==> config.mk <==
export PLATFORM = ihp-sg13g2
export DESIGN_NAME = ccc_lock_rst_seq
export DESIGN_NICKNAME = d
export VERILOG_FILES = /design/src/rtl/ccc_pkg.sv /design/src/rtl/ccc_sync.sv /design/src/rtl/ccc_lock_rst_seq.sv
export SDC_FILE = /design/constraint.sdc
export NUM_CORES = 1
export LEC_CHECK = 0
export BUFFER_PORTS_ARGS = -buffer_cell sg13g2_buf_2
export CELL_PAD_IN_SITES_DETAIL_PLACEMENT = 0
export CELL_PAD_IN_SITES_GLOBAL_PLACEMENT = 1
export CORE_AREA = 18 18 122 125
export DETAILED_ROUTE_END_ITERATION = 6
export DIE_AREA = 0 0 140 143
export HOLD_SLACK_MARGIN = 0.12
export PLACE_DENSITY = 0.65
export SLEW_MARGIN = 5
export SYNTH_ARGS = -nofsm -noshare
export SYNTH_HDL_FRONTEND = slang
export SYNTH_SLANG_ARGS = --single-unit
==> constraint.sdc <==
create_clock -name CLK -period 1.45 [get_ports CLK]
set_input_delay 0.29 -clock CLK [delete_from_list [all_inputs] [get_ports CLK]]
set_output_delay 0.29 -clock CLK [all_outputs]
set_load 0.01 [all_outputs]
==> src/rtl/ccc_pkg.sv <==
// Shared types and constants for the CCC lock monitor / reset sequencer.
//   ccc_state_e : sequencer FSM state encoding (also driven on the STATE port)
//   *_DEF       : default parameter values for ccc_lock_rst_seq
//   first_en()  : lowest enabled channel index at or above a start index
package ccc_pkg;

  typedef enum logic [1:0] {
    WAIT_LOCK = 2'd0,
    STABLE    = 2'd1,
    RELEASE   = 2'd2,
    RUN       = 2'd3
  } ccc_state_e;

  localparam int unsigned N_CH_DEF            = 4;
  localparam int unsigned SYNC_STAGES_DEF     = 2;
  localparam int unsigned LOCK_STABLE_CYC_DEF = 1024;
  localparam int unsigned RST_STEP_CYC_DEF    = 16;

  // Channel index space is sized for the largest supported N_CH; MAX_CH itself
  // is the "no channel found" code.
  localparam int unsigned     MAX_CH   = 16;
  localparam int unsigned     CH_IDX_W = 5;
  localparam logic [4:0]      NO_CH    = 5'd16;

  // Lowest set bit of mask with index >= start, or NO_CH if there is none.
  function automatic logic [CH_IDX_W-1:0] first_en(input logic [MAX_CH-1:0] mask,
                                                   input logic [CH_IDX_W-1:0] start);
    logic [CH_IDX_W-1:0] idx;
    idx = NO_CH;
    for (int i = MAX_CH - 1; i >= 0; i--) begin
      if (mask[i] && (CH_IDX_W'(i) >= start)) idx = CH_IDX_W'(i);
    end
    return idx;
  endfunction

endpackage

==> src/rtl/ccc_sync.sv <==
// Multi-bit flop synchroniser for quasi-static asynchronous inputs.
//   clk : destination clock
//   rst : asynchronous active-high reset, clears every stage to 0
//   d   : asynchronous input bus (W bits)
//   q   : synchronised output, STAGES clock edges after d
module ccc_sync #(
  parameter int unsigned W      = 1,
  parameter int unsigned STAGES = 2
) (
  input  logic         clk,
  input  logic         rst,
  input  logic [W-1:0] d,
  output logic [W-1:0] q
);

  logic [W-1:0] stg [STAGES];

  // Shift chain; stage 0 is the metastability-exposed flop.
  always_ff @(posedge clk or posedge rst) begin
    if (rst) begin
      for (int unsigned i = 0; i < STAGES; i++) stg[i] <= '0;
    end else begin
      stg[0] <= d;
      for (int unsigned i = 1; i < STAGES; i++) stg[i] <= stg[i-1];
    end
  end

  assign q = stg[STAGES-1];

endmodule

==> src/rtl/ccc_lock_rst_seq.sv <==
// Lock monitor and reset sequencer for N_CH fabric CCC instances.
// Synchronises each LOCK, waits for LOCK_STABLE_CYC consecutive all-locked
// cycles, then releases the per-domain resets one enabled channel every
// RST_STEP_CYC cycles. Any lock loss after qualification re-asserts all resets,
// records a sticky per-channel fault and restarts the sequence.
//   CLK         free-running clock
//   RESET       asynchronous active-high reset
//   LOCK_IN     raw CCC LOCK outputs (asynchronous)
//   CH_EN       channel enable mask (sampled while waiting for lock)
//   SOFT_RST    synchronous restart request, level
//   CLR_STICKY  clears LOSS_STICKY (and LOSS_CNT), single cycle
//   RST_N_OUT   per-domain active-low resets
//   ALL_LOCKED  high while every enabled channel is released and running
//   LOSS_STICKY per-channel lock-lost-after-qualification flags
//   STATE       current FSM state (ccc_pkg::ccc_state_e)
//   LOSS_CNT    saturating loss-event counter, present only with
//               LOCK_LOSS_CNT_EN defined
module ccc_lock_rst_seq
  import ccc_pkg::*;
#(
  parameter int unsigned N_CH            = N_CH_DEF,
  parameter int unsigned SYNC_STAGES     = SYNC_STAGES_DEF,
  parameter int unsigned LOCK_STABLE_CYC = LOCK_STABLE_CYC_DEF,
  parameter int unsigned RST_STEP_CYC    = RST_STEP_CYC_DEF
) (
  input  logic            CLK,
  input  logic            RESET,
  input  logic [N_CH-1:0] LOCK_IN,
  input  logic [N_CH-1:0] CH_EN,
  input  logic            SOFT_RST,
  input  logic            CLR_STICKY,
  output logic [N_CH-1:0] RST_N_OUT,
  output logic            ALL_LOCKED,
  output logic [N_CH-1:0] LOSS_STICKY,
  output logic [1:0]      STATE
`ifdef LOCK_LOSS_CNT_EN
  ,
  output logic [7:0]      LOSS_CNT
`endif
);

  localparam int unsigned STAB_W = (LOCK_STABLE_CYC > 1) ? $clog2(LOCK_STABLE_CYC) : 1;
  localparam int unsigned STEP_W = (RST_STEP_CYC > 1) ? $clog2(RST_STEP_CYC) : 1;
  localparam logic [STAB_W-1:0] STAB_LAST = STAB_W'(LOCK_STABLE_CYC - 1);
  localparam logic [STEP_W-1:0] STEP_LAST = STEP_W'(RST_STEP_CYC - 1);

  ccc_state_e          state_q;
  logic [N_CH-1:0]     lock_s;
  logic [N_CH-1:0]     en_q;
  logic [N_CH-1:0]     rst_n_q;
  logic [N_CH-1:0]     sticky_q;
  logic                all_locked_q;
  logic [STAB_W-1:0]   stab_cnt;
  logic [STEP_W-1:0]   step_cnt;
  logic [CH_IDX_W-1:0] ch_idx;

  logic [N_CH-1:0]     loss;
  logic [N_CH-1:0]     sticky_set;
  logic                any_loss;
  logic                all_ok;
  logic                in_rel_run;
  logic                loss_evt;
  logic [CH_IDX_W-1:0] rel_idx;
  logic [CH_IDX_W-1:0] nxt_idx;

  ccc_sync #(.W(N_CH), .STAGES(SYNC_STAGES)) u_lock_sync (
    .clk (CLK),
    .rst (RESET),
    .d   (LOCK_IN),
    .q   (lock_s)
  );

  // Lock qualification against the latched enable mask.
  assign loss       = en_q & ~lock_s;
  assign any_loss   = |loss;
  assign all_ok     = (en_q != '0) && !any_loss;
  assign in_rel_run = (state_q == RELEASE) || (state_q == RUN);
  assign loss_evt   = in_rel_run && any_loss;
  assign sticky_set = in_rel_run ? loss : '0;

  // ch_idx is a search start: the channel released next is the first enabled
  // one at or above it, so disabled channels never consume a step.
  assign rel_idx = first_en(MAX_CH'(en_q), ch_idx);
  assign nxt_idx = first_en(MAX_CH'(en_q), rel_idx + CH_IDX_W'(1));

  // Sequencer FSM with registered outputs.
  always_ff @(posedge CLK or posedge RESET) begin
    if (RESET) begin
      state_q      <= WAIT_LOCK;
      en_q         <= '0;
      rst_n_q      <= '0;
      sticky_q     <= '0;
      all_locked_q <= 1'b0;
      stab_cnt     <= '0;
      step_cnt     <= '0;
      ch_idx       <= '0;
    end else begin
      // A new loss wins over a same-cycle clear, bit by bit.
      sticky_q <= (CLR_STICKY ? '0 : sticky_q) | sticky_set;

      case (state_q)
        WAIT_LOCK: begin
          en_q         <= CH_EN;
          rst_n_q      <= '0;
          all_locked_q <= 1'b0;
          if (!SOFT_RST && all_ok) begin
            state_q  <= STABLE;
            stab_cnt <= '0;
          end
        end

        STABLE: begin
          if (SOFT_RST || any_loss) begin
            state_q <= WAIT_LOCK;
          end else if (stab_cnt == STAB_LAST) begin
            state_q  <= RELEASE;
            step_cnt <= '0;
            ch_idx   <= '0;
          end else begin
            stab_cnt <= stab_cnt + STAB_W'(1);
          end
        end

        RELEASE: begin
          if (SOFT_RST || any_loss) begin
            state_q      <= WAIT_LOCK;
            rst_n_q      <= '0;
            all_locked_q <= 1'b0;
          end else if (step_cnt == STEP_LAST) begin
            step_cnt <= '0;
            ch_idx   <= rel_idx + CH_IDX_W'(1);
            for (int unsigned i = 0; i < N_CH; i++) begin
              if (CH_IDX_W'(i) == rel_idx) rst_n_q[i] <= 1'b1;
            end
            if (nxt_idx == NO_CH) begin
              state_q      <= RUN;
              all_locked_q <= 1'b1;
            end
          end else begin
            step_cnt <= step_cnt + STEP_W'(1);
          end
        end

        RUN: begin
          if (SOFT_RST || any_loss) begin
            state_q      <= WAIT_LOCK;
            rst_n_q      <= '0;
            all_locked_q <= 1'b0;
          end
        end

        default: state_q <= WAIT_LOCK;
      endcase
    end
  end

`ifdef LOCK_LOSS_CNT_EN
  logic [7:0] loss_cnt_q;

  // Saturating loss counter; an increment wins over a same-cycle clear.
  always_ff @(posedge CLK or posedge RESET) begin
    if (RESET) begin
      loss_cnt_q <= '0;
    end else if (loss_evt) begin
      if (loss_cnt_q != 8'hFF) loss_cnt_q <= loss_cnt_q + 8'd1;
    end else if (CLR_STICKY) begin
      loss_cnt_q <= '0;
    end
  end

  assign LOSS_CNT = loss_cnt_q;
`else
  logic unused_loss_evt;
  assign unused_loss_evt = loss_evt;
`endif

  assign RST_N_OUT   = rst_n_q;
  assign ALL_LOCKED  = all_locked_q;
  assign LOSS_STICKY = sticky_q;
  assign STATE       = state_q;

endmodule
==> results of run 1 <==
[sequential cells by signal (all words and copies together) (netlist names)]
signal and cells:
step_cnt 4, u_lock_sync.stg 4, STATE 2, en_q 4, ch_idx 4, ALL_LOCKED 1
u_lock_sync.q 4, stab_cnt 10, RST_N_OUT 4, LOSS_STICKY 4
[worst max-delay path: cells and delay by family, from the launching register on]
family | cells | cell delay, ns
AND/OR/NAND/NOR | 3 | 0.60
AO/OA/AOI/OAI | 2 | 0.32
flip-flops | 1 | 0.25
[cell families after synthesis]
group,count (synthesis)
AOI/OAI and AO/OA,47
buffers and inverters,23
DFF,41
muxes,8
and+or+nand+nor,92
[power by group through the flow]
stage,Combinational [W],Clock (W),Sequential (W)
after CTS,0.000506,0.000543,0.00176
after global routing,0.000572,0.000585,0.00177
final,0.000501,0.000517,0.00176
after global placement,0.000506,0,0.00177
after floorplan,0.000374,0,0.00175
after detailed placement,0.000504,0,0.00178
[per-stage QoR]
stage	std cells	power [W]
floorplan	211	0.002127
global placement	246	0.002279
detailed placement	246	0.002280
CTS	262	0.002804
global route	264	0.002927
finish	264	0.002774
[routing by layer]
metal   share of wire  vias to the layer above
Metal5              0                        -
Metal4         0.0049                        0
Metal3           0.47                       11
Metal2           0.53                      717
Metal1              -                      886
[final cells by class]
class                      count  area, um2
timing repair buffer          42      368.3
inverter                      18      97.98
multi-input combinational    147       1479
fill                         727       6851
clock buffer                   9      130.6
sequential                    41       2009
clock inverter                 7      38.10
[path summary, 6_finish.rpt]
kind	startpoint	to	depth (start not counted)
worst max-delay path	en_q[3]	STATE[0]	5
worst min-delay path	LOCK_IN[1]	u_lock_sync.stg[5]	1
worst max register to register	en_q[3]	STATE[0]	5
worst min register to register	u_lock_sync.stg[5]	u_lock_sync.q[1]	0
max in group asynchronous	RESET	stab_cnt[4]	4
min in group asynchronous	RESET	ch_idx[0]	2
[synthesized netlist by cell type, drive strengths merged (5+ instances only)]
library cell,n
buf,5
dfrbpq,41
nand2,20
nor2b,7
nand4,8
inv,18
mux2,8
o21ai,15
a21oi,17
nor3,12
nand3,6
a221oi,8
nor2,19
==> impl_metrics.prom, run 1 <==
# TYPE chip_impl_metric gauge
chip_impl_metric{name="h_tree_depth",unit=""} 3
chip_impl_metric{name="max_freq",unit="MHz"} 762.9
chip_impl_info{name="critical_path.cell_chain",value="nor2b_1 > nor2_2 > and3_1 > a21o_1 > a221oi_1"} 1
chip_impl_metric{name="finish.net_count",unit=""} 271
chip_impl_metric{name="leakage",unit="nW"} 436.6
chip_impl_info{name="clock_tree_from_tritoncts",value="built"} 1
chip_impl_metric{name="arrival",unit="ns"} 1.39
chip_impl_metric{name="synth_fp_nets",unit=""} 223
chip_impl_metric{name="first_global_vias",unit=""} 1709
chip_impl_metric{name="routed-wl-metal3",unit="um"} 3078
chip_impl_metric{name="netlist_area",unit="um2"} 3647
chip_impl_metric{name="crit_required",unit="ns"} 1.53
chip_impl_metric{name="final_hold_viol_count",unit=""} 0
chip_impl_metric{name="maxCapViolCount",unit=""} 0
chip_impl_metric{name="final.setup.worst_slack",unit="ns"} 0.1392
chip_impl_metric{name="drtPass1Iterations",unit=""} 4
chip_impl_info{name="synth_comb_area_leader",value="simple AND/OR/NAND/NOR gates"} 1
chip_impl_metric{name="synth-compound-area-share",unit=""} 0.1343
chip_impl_metric{name="final_cycle_share",unit=""} 0.9040
chip_impl_metric{name="ff2ff_setup_slack",unit="ns"} 0.14
chip_impl_metric{name="syn_to_final_growth",unit="%"} 13.03
chip_impl_metric{name="drc_errors",unit=""} 0
chip_impl_metric{name="globalRouteTotalUtil",unit=""} 0.04864
chip_impl_metric{name="post-synth-top-area-fraction",unit=""} 0.5508
chip_impl_metric{name="hold_slack",unit="ns"} 0.1476
chip_impl_info{name="grt_setup_unrepaired",value="false"} 1
chip_impl_metric{name="setup_tns",unit="ns"} 0
chip_impl_metric{name="power.ir.vdd_worst",unit="mV"} 4.571
chip_impl_metric{name="resized_cells_post_cts",unit=""} 0
chip_impl_metric{name="slew_viol_final",unit=""} 0
chip_impl_info{name="run_status",value="complete, no violations"} 1
chip_impl_metric{name="tap-cell-count",unit=""} 0
chip_impl_metric{name="share_comb_of_total_power",unit=""} 0.181
chip_impl_info{name="worstSetupPathType",value="flip-flop to flip-flop"} 1
chip_impl_info{name="final_cell_mix",value="sg13g2_dfrbpq_1, sg13g2_inv_1, sg13g2_buf_2"} 1
chip_impl_metric{name="die_w",unit="um"} 140
chip_impl_metric{name="drive_gt1_frac",unit=""} 0.1553
chip_impl_metric{name="final_period_minus_worst_setup_slack",unit="ns"} 1.311
chip_impl_metric{name="antenna_violations_before_repair",unit=""} 0
chip_impl_metric{name="synth.yosys.seq_area_share",unit=""} 0.5508
chip_impl_metric{name="metal4_wirelength",unit="um"} 32
chip_impl_metric{name="synthesis.area_per_instance",unit="um2"} 17.28
chip_impl_metric{name="route.layer.metal2.wl",unit="um"} 3451
chip_impl_info{name="clk_root_buffer_cell",value="sg13g2_buf_4"} 1
chip_impl_metric{name="power_density",unit="nW/um2"} 672.8
chip_impl_metric{name="metal2_demand_to_capacity_share_in_global_routing",unit=""} 0.1219
chip_impl_metric{name="worst_path_largest_cell_delay",unit="ns"} 0.26
chip_impl_metric{name="grt_max_degree",unit=""} 9
chip_impl_metric{name="clock_tree.buffer_depth",unit=""} 2
chip_impl_metric{name="rows",unit=""} 28
chip_impl_metric{name="p_seq_frac",unit=""} 0.633
chip_impl_metric{name="finalInstanceArea",unit="um2"} 4122
chip_impl_metric{name="detailedRoute.firstIterationViolations",unit=""} 145
chip_impl_metric{name="maximum_fanout_along_the_worst_path",unit=""} 8
chip_impl_metric{name="route.detailed.wl_per_inst",unit="um"} 24.86
chip_impl_metric{name="detail-route-antenna-nets",unit=""} 0
chip_impl_metric{name="multiplexer_share_of_the_synthesized_area",unit=""} 0.03980
chip_impl_info{name="hold_path.class",value="primary input to flip-flop"} 1
chip_impl_metric{name="drt_wl_total",unit="um"} 6562
chip_impl_metric{name="synth-seq-cells",unit=""} 41
chip_impl_info{name="layout_commonest_cell",value="sg13g2_dfrbpq_1"} 1
chip_impl_info{name="cell_with_the_largest_stage_delay_on_the_worst_path",value="sg13g2_nor2b_1"} 1
chip_impl_metric{name="grt.metal3_usage",unit=""} 0.07846
chip_impl_metric{name="die_h",unit="um"} 143
chip_impl_metric{name="synth_simple_gate_area_share",unit=""} 0.2314
chip_impl_metric{name="max_slew_margin",unit=""} 0.8700
chip_impl_metric{name="internal_power",unit="W"} 0.002116
chip_impl_metric{name="vias",unit=""} 1614
chip_impl_metric{name="post-dp-hpwl",unit="um"} 4882
chip_impl_metric{name="global_route_wire_length_before_repair",unit="um"} 10610
chip_impl_metric{name="grt_overflow_total",unit=""} 0
chip_impl_info{name="grt.busiest_layer",value="Metal2"} 1
chip_impl_metric{name="floorplan.initialDensity",unit=""} 0.3323
chip_impl_metric{name="utilization",unit=""} 0.3757
chip_impl_metric{name="fp.dieArea",unit="um2"} 20020
chip_impl_metric{name="number_of_instances_in_the_synthesized_netlist",unit=""} 211
chip_impl_metric{name="post_place_setup_slack",unit="ns"} 0.1552
chip_impl_metric{name="netlist-cell-type-count",unit=""} 31
chip_impl_metric{name="clkPwrFrac",unit=""} 0.186
chip_impl_metric{name="io_pins",unit=""} 23
chip_impl_info{name="crit_path_start_kind",value="flip-flop"} 1
chip_impl_metric{name="finalSetupViolations",unit=""} 0
chip_impl_info{name="synth_top_flop_cell",value="sg13g2_dfrbpq_1"} 1
chip_impl_metric{name="worstSkewPairLatency",unit="ns"} 0.23
chip_impl_metric{name="place_area",unit="um2"} 3921
chip_impl_metric{name="path_clk_slew",unit="ns"} 0.05
chip_impl_metric{name="number_of_max_fanout_violations_in_the_final_report",unit=""} 0
chip_impl_metric{name="core_region",unit="um2"} 10970
chip_impl_metric{name="insertedDiodeCount",unit=""} 0
chip_impl_metric{name="timing.clock.skew",unit="ns"} 0.006301
chip_impl_metric{name="routabilityCongestion",unit=""} 0.4824
chip_impl_metric{name="yosys_warnings",unit=""} 1
chip_impl_metric{name="cts_buffers",unit=""} 9
chip_impl_metric{name="synth_xor_area_frac",unit=""} 0
chip_impl_metric{name="cts_setup_buffers",unit=""} 0
chip_impl_info{name="sort_of_element_at_the_end_of_the_critical_path",value="flip-flop"} 1
chip_impl_metric{name="cts.hold.buffers_added",unit=""} 0
chip_impl_metric{name="port_buffers",unit=""} 22
chip_impl_metric{name="number_of_sinks_on_the_clock_net",unit=""} 41
chip_impl_metric{name="worst-slew-pin-transition",unit="ns"} 0.3260
chip_impl_info{name="synth_area_leaders",value="sg13g2_dfrbpq_1, sg13g2_a21oi_1, sg13g2_mux2_1, sg13g2_nand2_1, sg13g2_o21ai_1"} 1
chip_impl_metric{name="switching_power",unit="W"} 0.0006570
chip_impl_metric{name="routed_via_density",unit=""} 6.114
chip_impl_metric{name="swShare",unit=""} 0.2369
chip_impl_metric{name="grt_util_metal4",unit=""} 0
chip_impl_info{name="yosysTopAreaCell",value="sg13g2_dfrbpq_1"} 1
(Power assumes the default switching activity.)
==> run 2, diff against run 1 <==
- CELL_PAD_IN_SITES_GLOBAL_PLACEMENT: 1 -> 2
- PLACE_DENSITY: 0.65 -> 0.74
==> run 2 against run 1 <==
Non-clock buffer count up 2. Sequential cell count is the same. Design area increased by 0.92%. First-iteration DRC count fell by 34%. Hold slack improved by 0.050 ns. Die area unchanged. Critical path type unchanged. Highest routed layer is now Metal5.
==> impl_metrics.prom, run 2 (synthesized netlist as in run 1, its figures left out) <==
# TYPE chip_impl_metric gauge
chip_impl_metric{name="fp.dieArea",unit="um2"} 20020
chip_impl_metric{name="rows",unit=""} 28
chip_impl_metric{name="vias",unit=""} 1676
chip_impl_metric{name="die_w",unit="um"} 140
chip_impl_metric{name="die_h",unit="um"} 143
chip_impl_metric{name="insertedDiodeCount",unit=""} 0
chip_impl_metric{name="drtPass1Iterations",unit=""} 4
chip_impl_info{name="grt_setup_unrepaired",value="false"} 1
chip_impl_metric{name="route.detailed.wl_per_inst",unit="um"} 24.69
chip_impl_metric{name="drc_errors",unit=""} 0
chip_impl_metric{name="p_seq_frac",unit=""} 0.635
chip_impl_metric{name="internal_power",unit="W"} 0.002121
chip_impl_metric{name="timing.clock.skew",unit="ns"} 0.007204
chip_impl_metric{name="number_of_max_fanout_violations_in_the_final_report",unit=""} 0
chip_impl_metric{name="worst_path_largest_cell_delay",unit="ns"} 0.28
chip_impl_metric{name="switching_power",unit="W"} 0.0006577
chip_impl_metric{name="final_period_minus_worst_setup_slack",unit="ns"} 1.283
chip_impl_info{name="largest-register",value="stab_cnt"} 1
chip_impl_metric{name="share_comb_of_total_power",unit=""} 0.180
chip_impl_info{name="sort_of_element_at_the_end_of_the_critical_path",value="flip-flop"} 1
chip_impl_metric{name="register_area",unit="um2"} 2009
chip_impl_metric{name="global_route_wire_length_before_repair",unit="um"} 10850
chip_impl_info{name="hold_path.class",value="flip-flop to flip-flop"} 1
chip_impl_metric{name="post_layout_nonfiller_instances",unit=""} 266
chip_impl_info{name="final_cell_mix",value="sg13g2_dfrbpq_1, sg13g2_inv_1, sg13g2_buf_2"} 1
chip_impl_metric{name="resized_cells_post_cts",unit=""} 0
chip_impl_metric{name="h_tree_depth",unit=""} 3
chip_impl_metric{name="max_freq",unit="MHz"} 779.2
chip_impl_metric{name="place_inst",unit=""} 245
chip_impl_metric{name="routed_via_density",unit=""} 6.301
chip_impl_metric{name="slew_viol_final",unit=""} 0
chip_impl_info{name="clk_root_buffer_cell",value="sg13g2_buf_4"} 1
chip_impl_info{name="cell_with_the_largest_stage_delay_on_the_worst_path",value="sg13g2_dfrbpq_1"} 1
chip_impl_metric{name="maxCapViolCount",unit=""} 0
chip_impl_metric{name="maximum_fanout_along_the_worst_path",unit=""} 8
chip_impl_metric{name="clock_tree.buffer_depth",unit=""} 2
chip_impl_metric{name="finish.net_count",unit=""} 273
chip_impl_info{name="critical_path.cell_chain",value="nor2b_1 > nor2_2 > and3_1 > a21o_1 > a221oi_1"} 1
chip_impl_info{name="layout_commonest_cell",value="sg13g2_dfrbpq_1"} 1
chip_impl_metric{name="grt_overflow_total",unit=""} 0
chip_impl_metric{name="setup_tns",unit="ns"} 0
chip_impl_metric{name="syn_to_final_growth",unit="%"} 14.08
chip_impl_metric{name="worstSkewPairLatency",unit="ns"} 0.23
chip_impl_metric{name="swShare",unit=""} 0.2367
chip_impl_metric{name="final_hold_viol_count",unit=""} 0
chip_impl_metric{name="drive_gt1_frac",unit=""} 0.1541
chip_impl_metric{name="detail-route-antenna-nets",unit=""} 0
chip_impl_metric{name="fillerInstances",unit=""} 705
chip_impl_metric{name="path_clk_slew",unit="ns"} 0.05
chip_impl_metric{name="multi_input_area",unit="um2"} 1479
chip_impl_metric{name="port_buffers",unit=""} 22
chip_impl_metric{name="crit_required",unit="ns"} 1.54
chip_impl_metric{name="tap-cell-count",unit=""} 0
chip_impl_metric{name="number_of_sinks_on_the_clock_net",unit=""} 41
chip_impl_metric{name="largest_register_ffs",unit=""} 10
chip_impl_info{name="run_status",value="complete, no violations"} 1
chip_impl_metric{name="antenna_violations_before_repair",unit=""} 0
chip_impl_metric{name="finalSetupViolations",unit=""} 0
chip_impl_metric{name="post-dp-hpwl",unit="um"} 4891
chip_impl_metric{name="first_global_vias",unit=""} 1782
chip_impl_metric{name="cts_buffers",unit=""} 9
chip_impl_metric{name="detailedRoute.firstIterationViolations",unit=""} 95
chip_impl_metric{name="arrival",unit="ns"} 1.37
chip_impl_metric{name="power_density",unit="nW/um2"} 667.9
chip_impl_metric{name="floorplan.initialDensity",unit=""} 0.3323
chip_impl_info{name="crit_path_start_kind",value="flip-flop"} 1
chip_impl_metric{name="routabilityCongestion",unit=""} 0.4761
chip_impl_metric{name="final_cycle_share",unit=""} 0.8851
chip_impl_metric{name="worst-slew-pin-transition",unit="ns"} 0.3476
chip_impl_metric{name="leakage",unit="nW"} 441.1
chip_impl_metric{name="grt_max_degree",unit=""} 9
chip_impl_metric{name="power.ir.vdd_worst",unit="mV"} 7.332
chip_impl_metric{name="core_region",unit="um2"} 10970
chip_impl_info{name="worstSetupPathType",value="flip-flop to flip-flop"} 1
chip_impl_metric{name="max_slew_margin",unit=""} 0.8614
chip_impl_metric{name="clkPwrFrac",unit=""} 0.185
chip_impl_metric{name="drt_wl_total",unit="um"} 6568
chip_impl_metric{name="io_pins",unit=""} 23
chip_impl_metric{name="globalRouteTotalUtil",unit=""} 0.04951
chip_impl_info{name="clock_tree_from_tritoncts",value="built"} 1
[run 2: cell count changes in the layout (fill, tap and decap cells not counted)]
cell	previous run	this run
sg13g2_dlygate4sd3_1	2	4
sg13g2_buf_2	25	24
sg13g2_buf_4	9	10
[run 2: per-layer routing]
layer   track usage  wire length, um  vias to the layer above
Metal5            0               24                        -
Metal4            0               68                        2
Metal3      0.07828             2980                       15
Metal2       0.1263             3495                      770
Metal1            -                -                      889
[run 2: worst paths after layout]
path | start | to | slack, ns | depth (start not counted)
setup / recovery | en_q[3] | STATE[0] | 0.17 | 5
max in group asynchronous | RESET | stab_cnt[4] | 0.68 | 4
setup reg to reg | en_q[3] | STATE[0] | 0.17 | 5
min in group asynchronous | RESET | ch_idx[2] | 0.39 | 2
hold reg to reg | u_lock_sync.stg[5] | u_lock_sync.q[1] | 0.20 | 0
hold / removal | u_lock_sync.stg[5] | u_lock_sync.q[1] | 0.20 | 0
[run 2: repair_timing]
item,in CTS,in global routing
hold buffers,0,4
endpoints found under the setup margin,0,1
hold endpoints to repair,0,4
setup buffers,0,1
[run 2: cell type report]
class	instances	share of cell area
clock buffer	9	0.03140
multi-input combinational	147	0.3554
clock inverter	7	0.009158
inverter	18	0.02355
timing repair buffer	44	0.09769
sequential	41	0.4828
[run 2: power groups by stage]
stage | Combinational, W | Clock [W] | Sequential [W]
floorplan | 0.000374 | 0 | 0.00175
global placement | 0.000504 | 0 | 0.00179
detailed placement | 0.000500 | 0 | 0.00178
CTS | 0.000501 | 0.000535 | 0.00176
global route | 0.000569 | 0.000581 | 0.00178
finish | 0.000500 | 0.000515 | 0.00176
[run 2: critical path: cells and delay by family (launching register included)]
kind	cells	cell delay (ns)
AO/OA/AOI/OAI	2	0.29
AND/OR/NAND/NOR	3	0.59
flip-flops	1	0.28
[run 2: stage by stage]
stage	hold slack (ns)	worst slack (ns)	utilization	power [W]	cell area, um2
6_report	0.1978	0.1666	0.3791	0.002779	4160
5_1_grt	0.2034	0.03116	0.3791	0.002932	4160
4_1_cts	0.1272	0.1438	0.3719	0.002800	4081
3_5_place_dp	0.1860	0.1737	0.3565	0.002283	3912
3_3_place_gp	0.1839	0.1512	0.3565	0.002289	3912
2_1_floorplan	0.1836	0.2378	-	0.002127	3647
==> run 3, diff against run 2 <==
- CORE_AREA: 18 18 122 125 -> 18 18 97 158
- DIE_AREA: 0 0 140 143 -> 0 0 115 176
- GPL_TIMING_DRIVEN: default -> 1
==> run 3 against run 2 <==
First-iteration DRC count down 33%. Utilization increased by 0.54 points. Critical endpoint unchanged. Highest routed layer is now Metal4. Die area grew 1.1%.
==> impl_metrics.prom, run 3 (synthesized netlist as in run 1, its figures left out) <==
# TYPE chip_impl_metric gauge
chip_impl_info{name="run_status",value="complete, no violations"} 1
chip_impl_metric{name="post_layout_nonfiller_instances",unit=""} 262
chip_impl_metric{name="place_inst",unit=""} 246
chip_impl_metric{name="max_freq",unit="MHz"} 764.2
chip_impl_metric{name="worst_path_largest_cell_delay",unit="ns"} 0.27
chip_impl_metric{name="p_seq_frac",unit=""} 0.634
chip_impl_metric{name="slew_viol_final",unit=""} 0
chip_impl_metric{name="fp.dieArea",unit="um2"} 20240
chip_impl_metric{name="h_tree_depth",unit=""} 3
chip_impl_info{name="clk_root_buffer_cell",value="sg13g2_buf_4"} 1
chip_impl_metric{name="post-dp-hpwl",unit="um"} 5441
chip_impl_metric{name="clkPwrFrac",unit=""} 0.181
chip_impl_info{name="layout_commonest_cell",value="sg13g2_dfrbpq_1"} 1
chip_impl_metric{name="finish.net_count",unit=""} 269
chip_impl_metric{name="final_cycle_share",unit=""} 0.9025
chip_impl_metric{name="clock_tree.buffer_depth",unit=""} 2
chip_impl_metric{name="drc_errors",unit=""} 0
chip_impl_metric{name="worstSkewPairLatency",unit="ns"} 0.22
chip_impl_metric{name="drive_gt1_frac",unit=""} 0.1679
chip_impl_metric{name="arrival",unit="ns"} 1.39
chip_impl_metric{name="drtPass1Iterations",unit=""} 4
chip_impl_info{name="crit_path_start_kind",value="flip-flop"} 1
chip_impl_metric{name="die_w",unit="um"} 115
chip_impl_info{name="final_cell_mix",value="sg13g2_dfrbpq_1, sg13g2_buf_2, sg13g2_inv_1"} 1
chip_impl_info{name="largest-register",value="stab_cnt"} 1
chip_impl_info{name="worstSetupPathType",value="flip-flop to flip-flop"} 1
chip_impl_metric{name="rows",unit=""} 36
chip_impl_metric{name="route.detailed.wl_per_inst",unit="um"} 26.66
chip_impl_info{name="cell_with_the_largest_stage_delay_on_the_worst_path",value="sg13g2_nor2b_1"} 1
chip_impl_metric{name="leakage",unit="nW"} 423.9
chip_impl_metric{name="finalInstanceArea",unit="um2"} 4119
chip_impl_metric{name="floorplan.initialDensity",unit=""} 0.3404
chip_impl_metric{name="antenna_violations_before_repair",unit=""} 0
chip_impl_metric{name="core_region",unit="um2"} 10710
chip_impl_info{name="hold_path.class",value="primary input to flip-flop"} 1
chip_impl_metric{name="largest_register_ffs",unit=""} 10
chip_impl_metric{name="tap-cell-count",unit=""} 0
chip_impl_metric{name="detailedRoute.firstIterationViolations",unit=""} 64
chip_impl_metric{name="cts_setup_buffers",unit=""} 0
chip_impl_metric{name="final_period_minus_worst_setup_slack",unit="ns"} 1.309
chip_impl_metric{name="vias",unit=""} 1631
chip_impl_metric{name="power.ir.vdd_worst",unit="mV"} 2.600
chip_impl_metric{name="routed_via_density",unit=""} 6.225
chip_impl_metric{name="place_area",unit="um2"} 3939
chip_impl_metric{name="routabilityCongestion",unit=""} 0.4714
chip_impl_metric{name="first_global_vias",unit=""} 1641
chip_impl_metric{name="switching_power",unit="W"} 0.0006577
chip_impl_metric{name="maxCapViolCount",unit=""} 0
chip_impl_metric{name="port_buffers",unit=""} 22
chip_impl_metric{name="number_of_sinks_on_the_clock_net",unit=""} 41
chip_impl_info{name="sort_of_element_at_the_end_of_the_critical_path",value="flip-flop"} 1
chip_impl_info{name="grt_setup_unrepaired",value="false"} 1
chip_impl_metric{name="setup_tns",unit="ns"} 0
chip_impl_metric{name="die_h",unit="um"} 176
chip_impl_metric{name="grt_max_degree",unit=""} 9
chip_impl_metric{name="power_density",unit="nW/um2"} 674.1
chip_impl_metric{name="max_slew_margin",unit=""} 0.8700
chip_impl_metric{name="crit_required",unit="ns"} 1.53
chip_impl_info{name="critical_path.cell_chain",value="nor2b_1 > nor2_2 > and3_1 > a21o_1 > a221oi_1"} 1
chip_impl_metric{name="share_comb_of_total_power",unit=""} 0.186
chip_impl_metric{name="final_hold_viol_count",unit=""} 0
chip_impl_metric{name="detail-route-antenna-nets",unit=""} 0
chip_impl_metric{name="grt_overflow_total",unit=""} 0
chip_impl_metric{name="drt_wl_total",unit="um"} 6984
chip_impl_metric{name="finalSetupViolations",unit=""} 0
chip_impl_metric{name="io_pins",unit=""} 23
chip_impl_metric{name="number_of_max_fanout_violations_in_the_final_report",unit=""} 0
chip_impl_metric{name="global_route_wire_length_before_repair",unit="um"} 11080
chip_impl_metric{name="maximum_fanout_along_the_worst_path",unit=""} 8
chip_impl_metric{name="utilization",unit=""} 0.3845
chip_impl_metric{name="path_clk_slew",unit="ns"} 0.04
chip_impl_metric{name="cts_buffers",unit=""} 9
chip_impl_metric{name="internal_power",unit="W"} 0.002118
chip_impl_info{name="clock_tree_from_tritoncts",value="built"} 1
chip_impl_metric{name="globalRouteTotalUtil",unit=""} 0.05123
chip_impl_metric{name="insertedDiodeCount",unit=""} 0
chip_impl_metric{name="swShare",unit=""} 0.2369
chip_impl_metric{name="syn_to_final_growth",unit="%"} 12.94
chip_impl_metric{name="timing.clock.skew",unit="ns"} 0.003062
chip_impl_metric{name="worst-slew-pin-transition",unit="ns"} 0.3260
==> run 3: worst paths after layout <==
kind                            slack [ns]                from            endpoint  depth (start not counted)
max in group asynchronous             0.71               RESET         stab_cnt[7]                          4
worst max-delay path                  0.14             en_q[3]            STATE[0]                          5
worst min-delay path                  0.15          LOCK_IN[2]  u_lock_sync.stg[6]                          1
worst max register to register        0.14             en_q[3]            STATE[0]                          5
min in group asynchronous             0.44               RESET  u_lock_sync.stg[7]                          2
worst min register to register        0.20  u_lock_sync.stg[5]    u_lock_sync.q[1]                          0
==> run 3: worst max-delay path, delay by kind of cell (launching register included) <==
kind / cells / cell delay, ns
and+or+nand+nor: 3 / 0.61
DFF: 1 / 0.26
AOI/OAI and AO/OA: 2 / 0.30
==> run 3: repair_timing <==
action | in CTS | in global routing
endpoints found under the setup margin | 0 | 1
hold buffers | 0 | 0
resized for setup | 0 | 1
==> run 3: power by group through the flow <==
stage | Sequential, W | Combinational, W | Clock, W
finish | 0.00176 | 0.000516 | 0.000501
global route | 0.00177 | 0.000579 | 0.000569
CTS | 0.00175 | 0.000516 | 0.000531
detailed placement | 0.00178 | 0.000511 | 0
global placement | 0.00178 | 0.000518 | 0
floorplan | 0.00175 | 0.000374 | 0
==> run 3: cell type report <==
| cell class | count | area, um2 |
|---|---|---|
| Inverter | 18 | 97.98 |
| Fill cell | 696 | 6594 |
| Clock inverter | 7 | 38.10 |
| Multi-Input combinational cell | 147 | 1490 |
| Timing Repair Buffer | 40 | 353.8 |
| Sequential cell | 41 | 2009 |
| Clock buffer | 9 | 130.6 |
==> run 3: per-layer routing <==
| layer | track usage | wire length (um) |
|---|---|---|
| Metal2 | 0.1471 | 4350 |
| Metal3 | 0.06524 | 2447 |
| Metal4 | 0 | 186 |
| Metal5 | 0 | 0 |
==> run 3: metrics by stage <==
step / total power (W) / worst slack (ns) / hold WS (ns)
detailed placement: 0.002286 / 0.1697 / 0.1842
floorplan: 0.002127 / 0.2378 / 0.1836
global placement: 0.002294 / 0.1366 / 0.1839
CTS: 0.002800 / 0.1440 / 0.1421
finish: 0.002776 / 0.1414 / 0.1537
global route: 0.002921 / 0.004134 / 0.1264
